### config.mk
export PLATFORM = ihp-sg13g2
export DESIGN_NAME = serial_channel_arbiter
export DESIGN_NICKNAME = d
export VERILOG_FILES = /design/src/rtl/serial_channel_arbiter_pkg.sv /design/src/rtl/serial_channel_arbiter_rr_pick.sv /design/src/rtl/serial_channel_arbiter.sv
export SDC_FILE = /design/constraint.sdc
export NUM_CORES = 1
export LEC_CHECK = 0
export BUFFER_PORTS_ARGS = -buffer_cell sg13g2_buf_2
export CORE_AREA = 20 20 83 86
export DETAILED_ROUTE_END_ITERATION = 12
export DIE_AREA = 0 0 103 106
export PLACE_DENSITY_LB_ADDON = 0.08
export SLEW_MARGIN = 10
export SYNTH_ARGS = -nofsm -noshare
export SYNTH_HDL_FRONTEND = slang
export SYNTH_HIERARCHICAL = 1
export SYNTH_SLANG_ARGS = --single-unit
### constraint.sdc
create_clock -name clk -period 1.17 [get_ports clk]
set_input_delay 0.234 -clock clk [delete_from_list [all_inputs] [get_ports clk]]
set_output_delay 0.234 -clock clk [all_outputs]
set_load 0.05 [all_outputs]
### src/rtl/serial_channel_arbiter_pkg.sv
// Shared encodings for the serial channel arbiter and the downstream detector path.
package serial_pkg;

  typedef enum logic [2:0] {
    IDLE = 3'd0,
    PRE  = 3'd1,
    ID   = 3'd2,
    PAY  = 3'd3,
    GAP  = 3'd4
  } state_t;

  localparam logic [3:0] DEFAULT_PREAMBLE = 4'b1101;

endpackage

### src/rtl/serial_channel_arbiter_rr_pick.sv
// Combinational round-robin selector: first set request at or above ptr, with wrap.
module rr_pick #(
  parameter int N_SRC = 4,
  parameter int ID_W  = 2
) (
  input  logic [N_SRC-1:0] req,
  input  logic [ID_W-1:0]  ptr,
  output logic             valid,
  output logic [ID_W-1:0]  idx
);

  logic [ID_W-1:0] cand;

  // Walk from farthest to nearest so the nearest requester overwrites the rest.
  always_comb begin
    valid = 1'b0;
    idx   = '0;
    cand  = '0;
    for (int i = N_SRC - 1; i >= 0; i--) begin
      cand = ptr + ID_W'(i);
      if (req[cand]) begin
        valid = 1'b1;
        idx   = cand;
      end
    end
  end

endmodule

### src/rtl/serial_channel_arbiter.sv
// Round-robin arbiter framing one shared serial channel: preamble, source id, payload, gap.
//   state | meaning
//   IDLE  | waiting for any request, pick next source round-robin
//   PRE   | sending preamble MSB first
//   ID    | sending granted source index MSB first
//   PAY   | passing granted source payload through, len+1 bits
//   GAP   | one idle tick, frame_done, advance round-robin pointer
module serial_channel_arbiter
  import serial_pkg::*;
#(
  parameter int                 N_SRC    = 4,
  parameter int                 ID_W     = 2,
  parameter int                 LEN_W    = 4,
  parameter int                 PRE_W    = 4,
  parameter logic [PRE_W-1:0]   PREAMBLE = DEFAULT_PREAMBLE
) (
  input  logic             clk,
  input  logic             rst,
  input  logic             clk_en,
  input  logic [N_SRC-1:0] req,
  input  logic [N_SRC-1:0] ser_in,
  input  logic [LEN_W-1:0] pay_len,
  output logic [N_SRC-1:0] gnt,
  output logic             pay_shift,
  output logic             ser_out,
  output logic             ser_out_valid,
  output logic             frame_start,
  output logic             frame_done,
  output logic             busy
);

  state_t           state;
  logic [ID_W-1:0]  ptr;
  logic [ID_W-1:0]  sel;
  logic [LEN_W-1:0] bcnt;
  logic [LEN_W-1:0] len;

  logic             pick_valid;
  logic [ID_W-1:0]  pick_idx;
  logic [PRE_W-1:0] pre_sh;
  logic [ID_W-1:0]  id_sh;
  logic [N_SRC-1:0] sel_onehot;

  rr_pick #(.N_SRC(N_SRC), .ID_W(ID_W)) u_pick (
    .req   (req),
    .ptr   (ptr),
    .valid (pick_valid),
    .idx   (pick_idx)
  );

  always_ff @(posedge clk or posedge rst) begin
    if (rst) begin
      state <= IDLE;
      ptr   <= '0;
      sel   <= '0;
      bcnt  <= '0;
      len   <= '0;
    end else if (clk_en) begin
      case (state)
        IDLE: if (pick_valid) begin
          sel   <= pick_idx;
          len   <= pay_len;
          bcnt  <= '0;
          state <= PRE;
        end
        PRE: if (bcnt == LEN_W'(PRE_W - 1)) begin
          bcnt  <= '0;
          state <= ID;
        end else begin
          bcnt <= bcnt + 1'b1;
        end
        ID: if (bcnt == LEN_W'(ID_W - 1)) begin
          bcnt  <= '0;
          state <= PAY;
        end else begin
          bcnt <= bcnt + 1'b1;
        end
        // Terminal compare before increment, so len = max never wraps bcnt.
        PAY: if (bcnt == len) begin
          state <= GAP;
        end else begin
          bcnt <= bcnt + 1'b1;
        end
        GAP: begin
          ptr   <= sel + 1'b1;
          state <= IDLE;
        end
        default: state <= IDLE;
      endcase
    end
  end

  assign pre_sh     = PREAMBLE << bcnt;
  assign id_sh      = sel << bcnt;
  assign sel_onehot = N_SRC'(1) << sel;

  always_comb begin
    gnt           = '0;
    pay_shift     = 1'b0;
    ser_out       = 1'b0;
    ser_out_valid = 1'b0;
    frame_start   = 1'b0;
    frame_done    = 1'b0;
    busy          = (state != IDLE);
    case (state)
      PRE: begin
        ser_out       = pre_sh[PRE_W-1];
        ser_out_valid = 1'b1;
        gnt           = sel_onehot;
        frame_start   = (bcnt == '0);
      end
      ID: begin
        ser_out       = id_sh[ID_W-1];
        ser_out_valid = 1'b1;
        gnt           = sel_onehot;
      end
      PAY: begin
        ser_out       = ser_in[sel];
        ser_out_valid = 1'b1;
        gnt           = sel_onehot;
        pay_shift     = clk_en;
      end
      GAP: frame_done = 1'b1;
      default: ;
    endcase
  end

endmodule

==> results of run 1 <==
-- layout make-up --
cell class                 instances  area share
multi-input combinational         91       0.452
sequential                        15       0.318
clock buffer                       5      0.0192
inverter                           5      0.0115
timing repair buffer              45       0.197
clock inverter                     1     0.00231
-- cell families (layout without fill, tap and decap cells) --
logic type      Yosys count  count (layout)
buf+inv                  15              56
flops                    15              15
simple gates             53              53
xor+xnor                  5               5
compound gates           25              25
mux                       8               8
-- worst max path at each step --
stage                               from                   to  slack (ps)  cells after the start
detailed placement                req[0]  bcnt[3]$_DFFE_PP0P_          40                      6
CTS                   sel[1]$_DFFE_PP0P_              ser_out         -80                      4
finish                sel[1]$_DFFE_PP0P_              ser_out         -50                      4
global placement                  req[0]  bcnt[3]$_DFFE_PP0P_          70                      6
floorplan           state[1]$_DFFE_PP0P_               gnt[2]        -110                      5
global route        state[1]$_DFFE_PP0P_              ser_out        -100                      4
-- state kept, by name (all words and copies together) (netlist names) --
signal  cells
state       3
bcnt        4
len         4
sel         2
ptr         2
-- cells in the mapped netlist, types with 2 or more instances --
library cell	instances
a21o_1	2
a21o_2	2
a21oi_1	6
a221oi_1	3
and3_1	2
buf_1	2
buf_2	3
buf_8	4
dfrbpq_1	15
inv_1	5
mux2_1	7
nand2_1	13
nand2b_1	4
nand3_1	3
nand3b_1	2
nor2_1	10
nor3_1	7
nor4_1	3
o21ai_1	12
or4_1	2
xor2_1	4
-- stage by stage --
step	setup WS, ps	hold WS [ps]	setup TNS, ps
final	-54.7	211	-54.7
after global routing	-104	208	-114
after CTS	-81.4	206	-81.4
after detailed placement	40.9	320	0
after global placement	66.1	320	0
after floorplan	-112	305	-328
-- what timing repair did --
item | 4_1_cts | 5_1_grt
pin swaps | 2 | 6
resized for setup | 8 | 22
setup buffers | 2 | 6
endpoints found under the setup margin | 7 | 10
hold buffers | 0 | 0
-- worst max-delay path: stages (launching register included) --
cell,delay (ps)
dfrbpq_2,210
mux4_1,200
nand2_1,50
a221oi_1,170
buf_4,180
-- per-layer routing --
metal | vias up | wire length, µm | track usage
Metal1 | 519 | - | -
Metal4 | 0 | 74 | 0
Metal5 | - | 0 | 0
Metal3 | 21 | 1560 | 0.0800
Metal2 | 442 | 2230 | 0.132
-- power breakdown --
group / total, mW / switching [mW] / internal (mW)
Sequential: 1.20 / 0.172 / 1.03
Combinational: 1.49 / 0.809 / 0.685
Clock: 0.206 / 0.119 / 0.0871
Total: 2.90 / 1.10 / 1.80
==> reports/metrics.cfg, run 1 <==
[routing]
vias = 982
drc = 0
vias_per_cell = 6.06
drtAntennaViolNets = 0
dr.pass1.iters = 4
drt_iter0_drc = 40
routed_wl_um = 3860
wl_per_cell_um = 23.9

[worst_hold_path]
min_from = clk_en
hp-class = input port to flip-flop
holdPathStages = 2
min_to = state[2]$_DFFE_PP0P_

[outcome]
outcome = finished with violations
violations = setup timing

[yosys]
yosysTopAreaCellShare = 0.385
ys_types = 31
netlist_top_cells_area = dfrbpq_1 39%, mux2_1 6.7%, o21ai_1 5.7%
synth_comb_area_leader = simple AND/OR/NAND/NOR gates
synth_seq_area_share = 0.385
postSynthCellCount = 121
synth_mux_area_frac = 0.0866
ys_ff_latch = 15
synthesis.nets = 136
synth_area_per_cell_um2 = 15.8
netlist_area_mm2 = 0.00191
synth_xor_area_frac = 0.0381
synth_warnings = 4
synthSimpleGateAreaFrac = 0.260
synthFlopType = dfrbpq_1
yosysTopAreaCell = dfrbpq_1
synth_compound_area_frac = 0.137

[layout]
drive_above_1_share = 0.370
final_cell_mix = 26 x buf_2, 14 x buf_1, 12 x o21ai_1, 12 x nand2_1, 8 x dfrbpq_2
fin_util = 0.625
num_antenna_cells = 0
nets = 178
fillers = 212
final_cells = 162
layout.area.seq_um2 = 749
final_area_mm2 = 0.00236
multiInputGateArea_mm2 = 0.00107
final_common_cell = buf_2
area_growth_pct = 23.7

[global_routing]
grt_use_total = 0.0512
grt_pass1_vias = 970
grt_first_pass_wirelength_um = 6020
grt_max_degree = 9
antenna_found_initial = 0
grt-ovfl-total = 0

[setup_path]
reg2reg_slack_ps = 50
r2r_cells = 6
start_kind = flip-flop
r2r_start = bcnt[1]$_DFFE_PP0P_
timing.rr.end = bcnt[3]$_DFFE_PP0P_
cp_max_fo = 4
cp-end-kind = output port
worst_ep_required_time_ps = 940
path_class = flip-flop to output port
arrival_ps = 990

[pwr]
power.density_mw_per_mm2 = 1230
p_leak_nw = 100
ir_drop_uv = 5960
total_power_mw = 2.90

[sta]
drv_fanout = 0
fin_crit_sh = 1.05
slew_viol_final = 0
timing.fmax_mhz = 817
worst_pin_slew_ps = 246
hold_viol = 0
relSlewSlack = 0.902
setup_viol_count_final = 1
setup_ws_ps = -54.7
rsz0062_at_grt = yes
min_period_ps = 1220
fin_skew_ps = 4.98

[placed_design]
placed_area_mm2 = 0.00211
placedCellCount = 148
gp_congestion = 0.514
port_buffers = 24
dp_hpwl_um = 3050

[clocking]
path_clk_slew_ps = 50
clk_latency_ps = 180
tritoncts = built
clock_path_buffers = 2
cts_buffers = 5
cts.sinks = 15
cts_htree_levels = 2
cts_root_buf = buf_2

[floorplan]
fp-row-count = 16
fp.dieArea_mm2 = 0.0109
tap_cells = 0
die_h_um = 106
start_util = 0.505
coreArea_mm2 = 0.00377
die_w_um = 103
ioPinCount = 25

[job]
maxCapViolCount = 0

Note: power is estimated with default switching activity, not from simulation.
==> run 2: changes to the inputs <==
==> constraint.sdc (replaced) <==
create_clock -name clk -period 1.17 [get_ports clk]
set_input_delay 0 -clock clk [delete_from_list [all_inputs] [get_ports clk]]
set_output_delay 0 -clock clk [all_outputs]
set_load 0.05 [all_outputs]
==> run 2 against run 1 <==
The flow now finishes without violations. Fmax up 11%. Sequential power about the same. Core utilization down 1.9 points. Total power down 3.8%. Design area down 3.1%. Critical path type is now input port to flip-flop. Highest routed layer unchanged.
==> reports/metrics.cfg, run 2 (synthesis results as in run 1) <==
[routing]
vias = 980
drc = 0
vias_per_cell = 6.05
wl_per_cell_um = 24.6
drt_iter0_drc = 53
dr.pass1.iters = 4
drtAntennaViolNets = 0
routed_wl_um = 3990

[layout]
num_antenna_cells = 0
nets = 178
area_growth_pct = 19.9
reg_top3 = bcnt (4), len (4), state (3)
final_common_cell = buf_2
final_cell_mix = 30 x buf_2, 13 x buf_1, 12 x o21ai_1, 12 x nand2_1, 11 x dfrbpq_1
multiInputGateArea_mm2 = 0.00103
layout.area.seq_um2 = 742
drive_above_1_share = 0.296
fillers = 211

[placed_design]
gp_congestion = 0.519
dp_hpwl_um = 3000
port_buffers = 24
post-place-ws_ps = 142

[clocking]
tritoncts = built
path_clk_slew_ps = 60
cts.sinks = 15
cts_buffers = 5
clk_latency_ps = 190
clock_path_buffers = 2
cts_htree_levels = 2
cts_root_buf = buf_2

[global_routing]
grt_max_degree = 9
grt_use_total = 0.0525
grt_first_pass_wirelength_um = 6060
grt_pass1_vias = 976
antenna_found_initial = 0
grt-ovfl-total = 0

[sta]
setup_viol_count_final = 0
drv_fanout = 0
worst_pin_slew_ps = 217
fin_skew_ps = 13.3
timing.fmax_mhz = 905
fin_crit_sh = 0.945
slew_viol_final = 0
hold_viol = 0
relSlewSlack = 0.913
rsz0062_at_grt = yes
min_period_ps = 1110
tns_ps = 0
setup_ws_ps = 64.8

[setup_path]
worst_ep_required_time_ps = 1250
arrival_ps = 1190
path_class = input port to flip-flop
cp-end-kind = flip-flop
start_kind = input port
cp_max_fo = 8

[floorplan]
tap_cells = 0
die_w_um = 103
start_util = 0.505
ioPinCount = 25
fp-row-count = 16
die_h_um = 106
fp.dieArea_mm2 = 0.0109
coreArea_mm2 = 0.00377

[pwr]
total_power_mw = 2.79
power.density_mw_per_mm2 = 1220
p_leak_nw = 105
ir_drop_uv = 10000

[worst_hold_path]
hp-class = input port to flip-flop

[job]
maxCapViolCount = 0

[outcome]
outcome = completed

[run 2: cell types whose count changed in the layout (fill, tap and decap cells not counted)]
| cell | previous run | this run |
|---|---|---|
| buf_1 | 14 | 13 |
| buf_2 | 26 | 30 |
| buf_4 | 7 | 2 |
| buf_8 | 3 | 1 |
| dfrbpq_1 | 7 | 11 |
| dfrbpq_2 | 8 | 4 |
| dlygate4sd3_1 | 0 | 4 |
| nor2_1 | 6 | 8 |
| nor2_2 | 4 | 2 |
| nor4_1 | 0 | 3 |
| nor4_2 | 4 | 1 |
[run 2: per-layer routing]
metal   wire length, µm  global-route usage  up-vias
Metal1                -                   -      516
Metal2             2160               0.131      452
Metal3             1770              0.0853       12
Metal4               62                   0        0
Metal5                0                   0        -
[run 2: layout make-up]
type	count	share of cell area
multi-input cells	91	0.449
flip-flops and latches	15	0.325
repair buffers	45	0.192
clock buffers	5	0.0198
inverters	5	0.0119
clock inverters	1	0.00238
[run 2: repair_timing]
action                                  4_1_cts  5_1_grt
gates resized for setup                       2       11
hold buffers                                  3        1
setup buffers                                 0        5
endpoints found under the setup margin        1        1
endpoints found under the hold margin         3        1
pin swaps                                     0        4
[run 2: critical path, cell delays in order]
cell	delay, ps
dlygate4sd3_1	340
buf_2	90
nor2b_1	150
o21ai_1	100
a21o_2	190
nor4_1	190
a21o_1	120
[run 2: power breakdown]
group          total [mW]  internal (mW)  switching, mW
combinational        1.37          0.610          0.762
sequential           1.21           1.02          0.184
clock               0.216         0.0872          0.129
total                2.79           1.72           1.07
[run 2: path summary, 6_finish.rpt]
check	slack (ps)	cells past startpoint	to	startpoint
worst max register to register	80	5	bcnt[3]$_DFFE_PP0P_	bcnt[2]$_DFFE_PP0P_
worst min register to register	340	1	len[3]$_DFFE_PP0P_	len[3]$_DFFE_PP0P_
worst max-delay path	60	7	bcnt[3]$_DFFE_PP0P_	clk_en
min in group asynchronous	190	2	sel[0]$_DFFE_PP0P_	rst
max in group asynchronous	760	3	len[3]$_DFFE_PP0P_	rst
worst min-delay path	20	2	len[0]$_DFFE_PP0P_	pay_len[0]
[run 2: through the flow]
stage / std cells / hold slack [ps] / cell area [µm²] / util
5_1_grt: 162 / 4.15 / 2290 / 0.606
3_3_place_gp: 148 / 166 / 2090 / 0.553
2_1_floorplan: 121 / 73.8 / 1920 / -
6_report: 162 / 21.5 / 2290 / 0.606
3_5_place_dp: 148 / 178 / 2090 / 0.553
4_1_cts: 157 / 3.83 / 2200 / 0.583
